<file path="src/rtl/load_store_unit.sv">
// Data-memory access stage: turns ALU effective address plus control into a
// req/ack memory transaction, formats load results and flags faulty accesses.
module load_store_unit #(
    parameter int TIMEOUT = 255,
    parameter int CNT_W   = 8
) (
    input  logic        clk,
    input  logic        rst_n,
    input  logic        req_valid,
    input  logic        mem_read,
    input  logic        mem_write,
    input  logic [2:0]  funct3,
    input  logic [31:0] addr,
    input  logic [31:0] store_data,
    output logic        mem_req,
    output logic        mem_we,
    output logic [31:0] mem_addr,
    output logic [31:0] mem_wdata,
    output logic [3:0]  mem_be,
    input  logic [31:0] mem_rdata,
    input  logic        mem_ack,
    output logic [31:0] load_data,
    output logic        done,
    output logic        err,
    output logic [1:0]  err_code,
    output logic        stall
);

    typedef enum logic [1:0] {IDLE, REQ, DONE, ERR} state_t;

    state_t           state, state_next;
    logic [CNT_W-1:0] cnt;
    logic [2:0]       funct3_q;
    logic [1:0]       off_q;
    logic [1:0]       code_q;
    logic [1:0]       code_next;
    logic             legal, misaligned, timeout_hit;
    logic [3:0]       be_next;
    logic [31:0]      wdata_next;
    logic [31:0]      shifted, fmt_load;

    // Decode the incoming access: legality, alignment, lane enables and store data.
    always_comb begin
        legal      = 1'b0;
        be_next    = 4'b1111;
        wdata_next = 32'h0;
        if (mem_read && !mem_write)
            legal = funct3 inside {3'b000, 3'b001, 3'b010, 3'b100, 3'b101};
        else if (mem_write && !mem_read)
            legal = funct3 inside {3'b000, 3'b001, 3'b010};
        misaligned = (funct3[1:0] == 2'b01 && addr[0]) ||
                     (funct3[1:0] == 2'b10 && addr[1:0] != 2'b00);
        case (funct3[1:0])
            2'b00:   be_next = 4'b0001 << addr[1:0];
            2'b01:   be_next = addr[1] ? 4'b1100 : 4'b0011;
            default: be_next = 4'b1111;
        endcase
        if (mem_write) begin
            case (funct3[1:0])
                2'b00:   wdata_next = {4{store_data[7:0]}};
                2'b01:   wdata_next = {2{store_data[15:0]}};
                default: wdata_next = store_data;
            endcase
        end
    end

    // The selected lane is shifted down to bit 0 before extension.
    always_comb begin
        shifted = mem_rdata >> {off_q, 3'b000};
        case (funct3_q)
            3'b000:  fmt_load = {{24{shifted[7]}}, shifted[7:0]};
            3'b001:  fmt_load = {{16{shifted[15]}}, shifted[15:0]};
            3'b100:  fmt_load = {24'h0, shifted[7:0]};
            3'b101:  fmt_load = {16'h0, shifted[15:0]};
            default: fmt_load = shifted;
        endcase
    end

    assign timeout_hit = (TIMEOUT != 0) && (cnt == CNT_W'(TIMEOUT - 1));

    always_comb begin
        state_next = state;
        code_next  = 2'b00;
        case (state)
            IDLE: begin
                if (req_valid) begin
                    if (!legal) begin
                        state_next = ERR;
                        code_next  = 2'b11;
                    end else if (misaligned) begin
                        state_next = ERR;
                        code_next  = 2'b01;
                    end else begin
                        state_next = REQ;
                    end
                end
            end
            REQ: begin
                // An ack in the final allowed cycle still completes normally.
                if (mem_ack) begin
                    state_next = DONE;
                end else if (timeout_hit) begin
                    state_next = ERR;
                    code_next  = 2'b10;
                end
            end
            DONE:    state_next = IDLE;
            ERR:     state_next = IDLE;
            default: state_next = IDLE;
        endcase
    end

    always_ff @(posedge clk) begin
        if (!rst_n) begin
            state     <= IDLE;
            cnt       <= '0;
            funct3_q  <= 3'b000;
            off_q     <= 2'b00;
            code_q    <= 2'b00;
            mem_we    <= 1'b0;
            mem_addr  <= 32'h0;
            mem_wdata <= 32'h0;
            mem_be    <= 4'b0000;
            load_data <= 32'h0;
        end else begin
            state <= state_next;
            cnt   <= (state == REQ) ? cnt + 1'b1 : '0;
            if (state_next == ERR)
                code_q <= code_next;
            if (state == IDLE && state_next == REQ) begin
                funct3_q  <= funct3;
                off_q     <= addr[1:0];
                mem_we    <= mem_write;
                mem_addr  <= {addr[31:2], 2'b00};
                mem_wdata <= wdata_next;
                mem_be    <= be_next;
            end
            if (state == REQ && mem_ack && !mem_we)
                load_data <= fmt_load;
        end
    end

    assign mem_req  = (state == REQ);
    assign done     = (state == DONE);
    assign err      = (state == ERR);
    assign err_code = (state == ERR) ? code_q : 2'b00;
    assign stall    = (state == IDLE && req_valid) || (state == REQ);

endmodule

</file>
<file path="config.mk">
export PLATFORM = ihp-sg13g2
export DESIGN_NAME = load_store_unit
export DESIGN_NICKNAME = d
export VERILOG_FILES = /design/src/rtl/load_store_unit.sv
export SDC_FILE = /design/constraint.sdc
export NUM_CORES = 1
export LEC_CHECK = 0
export BUFFER_PORTS_ARGS = -buffer_cell sg13g2_buf_2
export CAP_MARGIN = 20
export CELL_PAD_IN_SITES_DETAIL_PLACEMENT = 0
export CELL_PAD_IN_SITES_GLOBAL_PLACEMENT = 1
export CORE_ASPECT_RATIO = 1.5
export CORE_MARGIN = 35
export CORE_UTILIZATION = 43
export CTS_BUF_LIST = sg13g2_buf_8
export DETAILED_ROUTE_END_ITERATION = 10
export PLACE_DENSITY = 0.9
export RECOVER_POWER = 25
export SYNTH_ARGS = -nofsm -noshare
export SYNTH_HDL_FRONTEND = slang
export SYNTH_SLANG_ARGS = --single-unit
</file>
<file path="constraint.sdc">
create_clock -name clk -period 1.6 [get_ports clk]
set_clock_uncertainty 0.15 [all_clocks]
set_input_delay 0.08 -clock clk [delete_from_list [all_inputs] [get_ports clk]]
set_output_delay 0.08 -clock clk [all_outputs]
set_load 0.02 [all_outputs]
</file>
Yosys cells after proc, flatten, opt, wreduce, memory -nomap -nowiden
Cells that the tools add are included.
{ "classes": {"bitwise": 0, "mux": 20, "n_addsub": 1, "n_reduce_logical": 22, "shift": 2, "n_lt_le_gt_ge": 0, "n_eq_ne": 15, "mul": 0, "div_mod_pow": 0} }
{ "ops": {"columns": ["operator", "count"], "rows": [
  ["case mux 32 bit (4 select lines)", 1],
  ["case mux 32 bit (2 select lines)", 1],
  ["two-way mux 32 bit", 1],
  [">> shifter 32 x 5 -> 32 bit", 1],
  ["two-way mux 2 bit", 10],
  ["== test 3 bit, second input constant", 4],
  ["adder 8 x 1 -> 8 bit, second input constant", 1],
  ["== test 2 bit, second input constant", 4],
  ["== test 8 bit, second input constant", 1],
  ["logical AND 1 bit", 8],
  ["case mux 4 bit (2 select lines)", 1],
  ["== test 2 x 1 -> 1 bit, second input constant", 3],
  ["== test 3 x 1 -> 1 bit, second input constant", 2],
  ["zero test 3 bit", 2],
  ["case mux 2 bit (3 select lines)", 1],
  ["nonzero test 5 bit", 1],
  ["zero test 2 bit", 2],
  ["two-way mux 4 bit", 1],
  ["case mux 2 bit (2 select lines)", 1],
  ["left shift 1 x 2 -> 4 bit, first input constant", 1],
  ["== test 3 x 2 -> 1 bit, second input constant", 1],
  ["zero test 1 bit", 3],
  ["two-way mux 1 bit", 3],
  ["nonzero test 3 bit", 1],
  ["4 further kinds", 5]
]} }
{ "word_totals": {"mem_count": 0, "latch_bits": 0, "output_inout_bits": 107, "ramBits": 0, "in_bits": 105, "wordCells": 70, "ff_bits": 116, "rom_bits": 0} }

Logic depth before layout (Yosys ltp)
Gate-level depths: netlist of the first run.
{ "logic_depth": {"ltp_word": 9, "ltp_mapped": 7, "ltp_nobuf": 4} }

Worst setup path after synthesis of the first run
No wires, ideal clock.
{ "synth_timing": {"path_type": "register to register", "start": "reg state[1]", "end": "reg mem_wdata[23]", "stages_incl_launch_ff": 8, "arrival_ns": 0.928, "path_slack_ns": 0.400, "path_buffers": 3, "setup_ns": 0.122, "required_time_ns": 1.328, "synth_period_minus_slack_ns": 1.200, "path_cell_list": "dfrbpq_1 -> buf_4 -> nor2_1 -> nand3_1 -> a221oi_1 -> buf_8 -> buf_8 -> mux2_1"} }
{ "synth_via": {"elab_chain_cells": 5, "elab_cells_between_ends": 11, "cone_classes": "4 x eq/ne; 4 x mux; 3 x reduce/logical"} }
{ "synth_lines": {"columns": ["element", "line_no", "text"], "rows": [
  ["from (decl)", "31", "state_t state, state_next;"],
  ["from (signal assigned)", "126", "state <= state_next;"],
  ["== test 2 bit / two-way mux 2 bit (equally long branches)", "84, 102", null],
  ["OR reduction 2 bit (no line) / two-way mux 2 bit (equally long branches)", null, null],
  ["case mux 2 bit (3 select lines)", "84", "case (state)"],
  ["== test 2 x 1 -> 1 bit", "130", "if (state == IDLE && state_next == REQ) begin"],
  ["logical AND 1 bit *", "130", null],
  ["to (signal assigned)", "135", "mem_wdata <= wdata_next;"],
  ["to (decl)", "18", "output logic [31:0] mem_wdata,"]
]} }
Every way passes the cells marked *; elsewhere a longest branch is shown, timed or not.
A chain may end at the register's enable or synchronous reset.

Worst setup path after layout of the first run
{ "layout_timing": {"start": "in mem_read", "end": "reg mem_be[0]"} }
{ "layout_via": {"elab_chain_cells": 9, "elab_cells_between_ends": 10, "cone_classes": "1 x eq/ne; 5 x mux; 4 x reduce/logical"} }
{ "layout_lines": {"columns": ["element", "line_no", "text"], "rows": [
  ["from (decl)", "10", "input logic mem_read,"],
  ["zero test 1 bit", "49", "else if (mem_write && !mem_read)"],
  ["logical AND 1 bit", "49", null],
  ["two-way mux 1 bit", "49", null],
  ["two-way mux 1 bit *", "47", "if (mem_read && !mem_write)"],
  ["two-way mux 2 bit *", "87", "if (!legal) begin"],
  ["two-way mux 2 bit *", "86", "if (req_valid) begin"],
  ["case mux 2 bit (3 select lines) *", "84", null],
  ["== test 2 x 1 -> 1 bit *", "130", null],
  ["logical AND 1 bit *", "130", null],
  ["to (signal assigned)", "136", "mem_be <= be_next;"],
  ["to (decl)", "19", "output logic [3:0] mem_be,"]
]} }
Marked as above.

==> flow_summary.ini, run 1 <==
[clocking]
cts_max_path_buffers = 3
cts-resized-gates = 0
h-tree-depth = 5
clockRootBuffer = buf_8
cts_tree = done
cts_made_buffers = 49
insertion_delay_ns = 0.30
clock-sinks = 116
path_clk_slew_ns = 0.02

[setup_path]
cp_slowest_cell = dlygate4sd3_1
worstPathArrival_ns = 1.52
path_class = in2reg
crit_chain = dlygate4sd3_1 -> buf_2 -> nor2_1 -> nand3_1 -> a221oi_1 -> buf_2 -> buf_8 -> buf_1 -> mux2_1
critPathLaunchType = primary input
critical_path.max_fanout = 8
cp_common_cell = buf_2
crit_path_max_incr_delay_ns = 0.37
crit_path_end_kind = flop
cp.required_ns = 1.62

[detailed_routing]
drc_errors = 0
wl_mm = 34.0
ant_nets = 0
drt_iter0_drc = 371
avgRoutedWirePerCell_um = 28.9
via_per_inst = 5.22
vias = 6126
drtPass1Iterations = 4

[layout]
multi_input_area_mm2 = 0.00561
drive_gt1_frac = 0.195
finalNetCount = 1269
area_growth_pct = 45.1
regArea_mm2 = 0.00568
stdcell_area_mm2 = 0.0174
fillers = 1403
antennaDiodeCount = 0
final_cells = 1174

[placement]
dp_hpwl_mm = 26.4
gp_congestion = 0.582
port_buffers = 209
dpl_cell_area_mm2 = 0.0148
placed_cells = 1023

[sta]
drv_fanout = 1
slew_headroom = 0.851
period_minus_slack_ns = 1.50
worst_pin_slew_ns = 0.372
max_freq_ghz = 0.666
rsz0062_at_grt = false
hold_violations = 0
final-setup-viol-count = 0
finalCritPeriodShare = 0.938
holdWs_ns = 0.0154
drv_slew = 0
setup-tns-final_ns = 0

[die]
die_y_um = 274
tapCellCount = 0
pin_count = 212
dieWidth_um = 206
core_area_mm2 = 0.0272
dieArea_mm2 = 0.0566
start_util = 0.440
rows = 53

[logic_synthesis]
synthCells = 672
synth_top_area_frac = 0.474
yosys_warnings = 1
syn_avg_cell_area_um2 = 17.8
yosysTopAreaCell = dfrbpq_1
ys_seq_area_frac = 0.474
synth_area_leaders = dfrbpq_1, mux2_1, and2_1, a21oi_1, o21ai_1
synthDistinctLibCells = 35
ys_ff_latch = 116
synth_area_mm2 = 0.0120

[global_routing]
grt_overflow = 0
grt_usage = 0.0788
grt_pass1_wl_mm = 49.1
grt_pass1_vias = 6378
antenna_found_initial = 0
grt_start_max_net_pins = 17

[power]
clock_power_share = 0.400
switching_share = 0.185
power_w = 0.00831
comb_power_share = 0.105
p_per_area_mw_per_mm2 = 478
switching_power_w = 0.00153
irDropWorstVdd_mv = 7.38
leakagePower_nw = 742
seqPwrFrac = 0.494
p_int_w = 0.00677

[flow_run]
maxCapViolations = 0

[hold_path]
worst_hold_path_type = in2reg

[outcome]
violations = fanout limit
outcome = finished with violations
==> area by class of cell <==
type                            instances  share of cell area
Tie cell                              118              0.0492
Clock inverter                         12             0.00376
Inverter                                7             0.00230
Sequential cell                       116               0.327
Multi-Input combinational cell        489               0.322
Clock buffer                           49              0.0665
Timing Repair Buffer                  383               0.229
==> per-stage QoR <==
step           utilization  setup slack (ns)
2_1_floorplan            -             0.400
3_3_place_gp         0.544             0.142
3_5_place_dp         0.544             0.110
4_1_cts              0.642            0.0409
5_1_grt              0.639            0.0356
6_report             0.639            0.0994
==> cells in the final DEF (no fill, tap or decap), drive strengths merged <==
master and n:
dfrbpq 116, nand4 3, or4 1, a221oi 2, dlygate4sd3 89, nand2 26
a21o 1, nor3 7, nand2b 18, and2 122, tiehi 116, nand3b 2
buf 343, tielo 2, o21ai 45, inv 19, xnor2 5, nor2 27
a21oi 61, mux2 123, nor4 1, xor2 3, and3 9, or2 8
nor2b 11, a22oi 9, nand3 5
==> synthesized netlist by cell type, drive strengths merged <==
master / instances
mux2: 123
and2: 122
dfrbpq: 116
a21oi: 61
buf: 58
o21ai: 45
nor2: 27
nand2: 26
nand2b: 18
nor2b: 11
a22oi: 9
and3: 9
or2: 8
inv: 7
nor3: 7
nand3: 5
xnor2: 5
nand4: 3
xor2: 3
a221oi: 2
nand3b: 2
a21o: 1
nor4: 1
or4: 1
tiehi: 1
tielo: 1
==> power groups by stage <==
stage / Clock [W] / Sequential (W) / Combinational [W]
floorplan: 0 / 0.00417 / 0.000414
global placement: 0 / 0.00413 / 0.000731
detailed placement: 0 / 0.00414 / 0.000737
CTS: 0.00336 / 0.00411 / 0.000876
global route: 0.00351 / 0.00411 / 0.000949
finish: 0.00333 / 0.00411 / 0.000875
==> worst paths after layout <==
check,start,to,slack (ns),depth (start not counted)
max reg2reg,state[0]$_SDFF_PN0_,mem_be[0]$_SDFFE_PN0P_,0.15,7
min,store_data[28],mem_wdata[28]$_SDFFE_PN0P_,0.02,5
max,mem_read,mem_be[0]$_SDFFE_PN0P_,0.1,9
min reg2reg,cnt[7]$_SDFF_PN0_,cnt[7]$_SDFF_PN0_,0.17,2
==> metal layers <==
layer / routed length, um / global-route usage / vias to the layer above
Metal1: - / - / 3248
Metal2: 19000 / 0.206 / 2791
Metal3: 14400 / 0.117 / 87
Metal4: 525 / 0.000379 / 0
Metal5: 0 / 0 / -
==> kinds of logic (layout without fill, tap and decap cells) <==
kind of cell           Yosys count  in the layout  synth area share
XOR/XNOR                         8              8           0.00969
AO/OA/AOI/OAI                  118            118            0.0924
AND/OR/NAND/NOR                240            240             0.180
other                            2            118           0.00121
buffers and inverters           65            451            0.0565
flip-flops                     116            116             0.474
multiplexers                   123            123             0.186
==> state kept, by name, summed over array words and instances (netlist names) <==
| name | count |
|---|---|
| code_q | 2 |
| mem_addr | 30 |
| mem_we | 1 |
| mem_be | 4 |
| funct3_q | 3 |
| off_q | 2 |
| state | 2 |
| cnt | 8 |
| mem_wdata | 32 |
| load_data | 32 |
==> critical path, delay by kind of cell <==
family                 cells  cell delay (ns)
AND/OR/NAND/NOR            2             0.20
AO/OA/AOI/OAI              1             0.17
multiplexers               1             0.21
buffers and inverters      5             0.86
==> repair_timing <==
action                     in CTS  in global routing
hold buffers                   89                  0
hold endpoints to repair       88                  0
setup buffers                   0                  1
setup endpoints to repair       0                 11
Note: power is estimated with default switching activity, not from simulation.
==> run 2, diff against run 1 <==
- ABC_CLOCK_PERIOD_IN_PS: default -> 1570
- clock period: 1.6 -> 1.57 ns (I/O delays scaled with it)
==> flow_summary.ini, run 2 (synthesis gave the netlist of run 1 again) <==
[power]
p_per_area_mw_per_mm2 = 482
switching_share = 0.181
power_w = 0.00844
seqPwrFrac = 0.496
p_int_w = 0.00691
switching_power_w = 0.00153
comb_power_share = 0.107
leakagePower_nw = 744
clock_power_share = 0.398
irDropWorstVdd_mv = 11.3

[global_routing]
grt_start_max_net_pins = 17
grt_pass1_wl_mm = 48.7
grt_overflow = 0
antenna_found_initial = 0
grt_usage = 0.0777
grt_pass1_vias = 6386

[detailed_routing]
ant_nets = 0
drc_errors = 0
via_per_inst = 5.24
drt_iter0_drc = 332
vias = 6190
avgRoutedWirePerCell_um = 28.4
wl_mm = 33.5
drtPass1Iterations = 4

[die]
pin_count = 212
rows = 53
dieWidth_um = 206
dieArea_mm2 = 0.0566
die_y_um = 274
start_util = 0.440
core_area_mm2 = 0.0272
tapCellCount = 0

[sta]
rsz0062_at_grt = false
setup_ws_ns = 0.0546
worst_pin_slew_ns = 0.369
drv_fanout = 1
period_minus_slack_ns = 1.52
slew_headroom = 0.853
hold_violations = 0
setup-tns-final_ns = 0
drv_slew = 0
max_freq_ghz = 0.660
final-setup-viol-count = 0
finalCritPeriodShare = 0.965

[placement]
pre_cts_slack_ns = 0.0357
dp_hpwl_mm = 26.0
port_buffers = 209
gp_congestion = 0.581
placed_cells = 1022

[clocking]
cts_tree = done
cts_made_buffers = 49
cts_max_path_buffers = 3
insertion_delay_ns = 0.30
clockRootBuffer = buf_8
path_clk_slew_ns = 0.02
h-tree-depth = 5
clock-sinks = 116

[layout]
final_common_cell = buf_2
finalNetCount = 1276
drive_gt1_frac = 0.196
final_cell_mix = buf_2, mux2_1, and2_1
final_cells = 1181
post-route-util = 0.644
antennaDiodeCount = 0
area_growth_pct = 46.2
reg_top3 = load_data: 32 flops, mem_wdata: 32 flops, mem_addr: 30 flops

[setup_path]
critical_path.max_fanout = 8
critPathLaunchType = primary input
path_class = in2reg
cp.required_ns = 1.60
crit_path_end_kind = flop
worstPathArrival_ns = 1.55

[outcome]
outcome = finished with violations
violations = fanout limit

[flow_run]
maxCapViolations = 0

[hold_path]
worst_hold_path_type = in2reg
==> run 2: changes by cell type in the layout (fill, tap and decap cells not counted), sizes merged <==
cell,before,now
dlygate4sd3,89,97
buf,343,342
==> run 2: layout make-up <==
class,instances,area [um^2]
clock buffer,49,1160
clock inverter,12,65.3
fill,1361,9700
inverter,7,39.9
multi-input combinational,489,5610
sequential,116,5680
tie,118,856
timing repair buffer,390,4110
==> run 2: worst paths after layout <==
path,slack (ns),from,cells past startpoint,endpoint
setup / recovery,0.05,funct3[1],9,mem_wdata[22]$_SDFFE_PN0P_
hold / removal,0.03,funct3[0],4,funct3_q[0]$_SDFFE_PN0P_
setup reg to reg,0.10,state[0]$_SDFF_PN0_,7,mem_wdata[8]$_SDFFE_PN0P_
hold reg to reg,0.17,cnt[6]$_SDFF_PN0_,2,cnt[6]$_SDFF_PN0_
==> run 2: what timing repair did <==
item                                    in CTS  in global routing
setup buffers                                0                  1
endpoints found under the hold margin       94                  0
endpoints found under the setup margin       0                 48
gates resized for setup                      0                  1
hold buffers                                97                  0
==> run 2: critical path, cell delays in order <==
cell	delay, ns
buf_2	0.10
buf_1	0.14
buf_1	0.19
buf_1	0.16
buf_1	0.18
nand2b_1	0.12
a21oi_1	0.07
dlygate4sd3_1	0.39
mux2_1	0.11
==> run 2: power by group through the flow <==
stage	Sequential (W)	Clock [W]	Combinational, W
6_report	0.00419	0.00336	0.000902
3_5_place_dp	0.00422	0	0.000749
5_1_grt	0.00419	0.00355	0.000979
2_1_floorplan	0.00425	0	0.000422
4_1_cts	0.00419	0.00340	0.000900
3_3_place_gp	0.00421	0	0.000742
==> run 2: layer usage <==
metal	up-vias	global-route usage	share of wire	wire length (um)
Metal1	3260	-	-	-
Metal2	2810	0.203	0.55	18400
Metal3	120	0.115	0.43	14300
Metal4	0	0.000910	0.026	872
Metal5	-	0	0	0
==> run 2: stage by stage <==
step | area [um^2] | hold WS (ns)
after floorplan | 12800 | 0.0717
after global placement | 14800 | 0.168
after detailed placement | 14800 | 0.165
after CTS | 17600 | 0.00725
after global routing | 17500 | 0.0258
final | 17500 | 0.0254
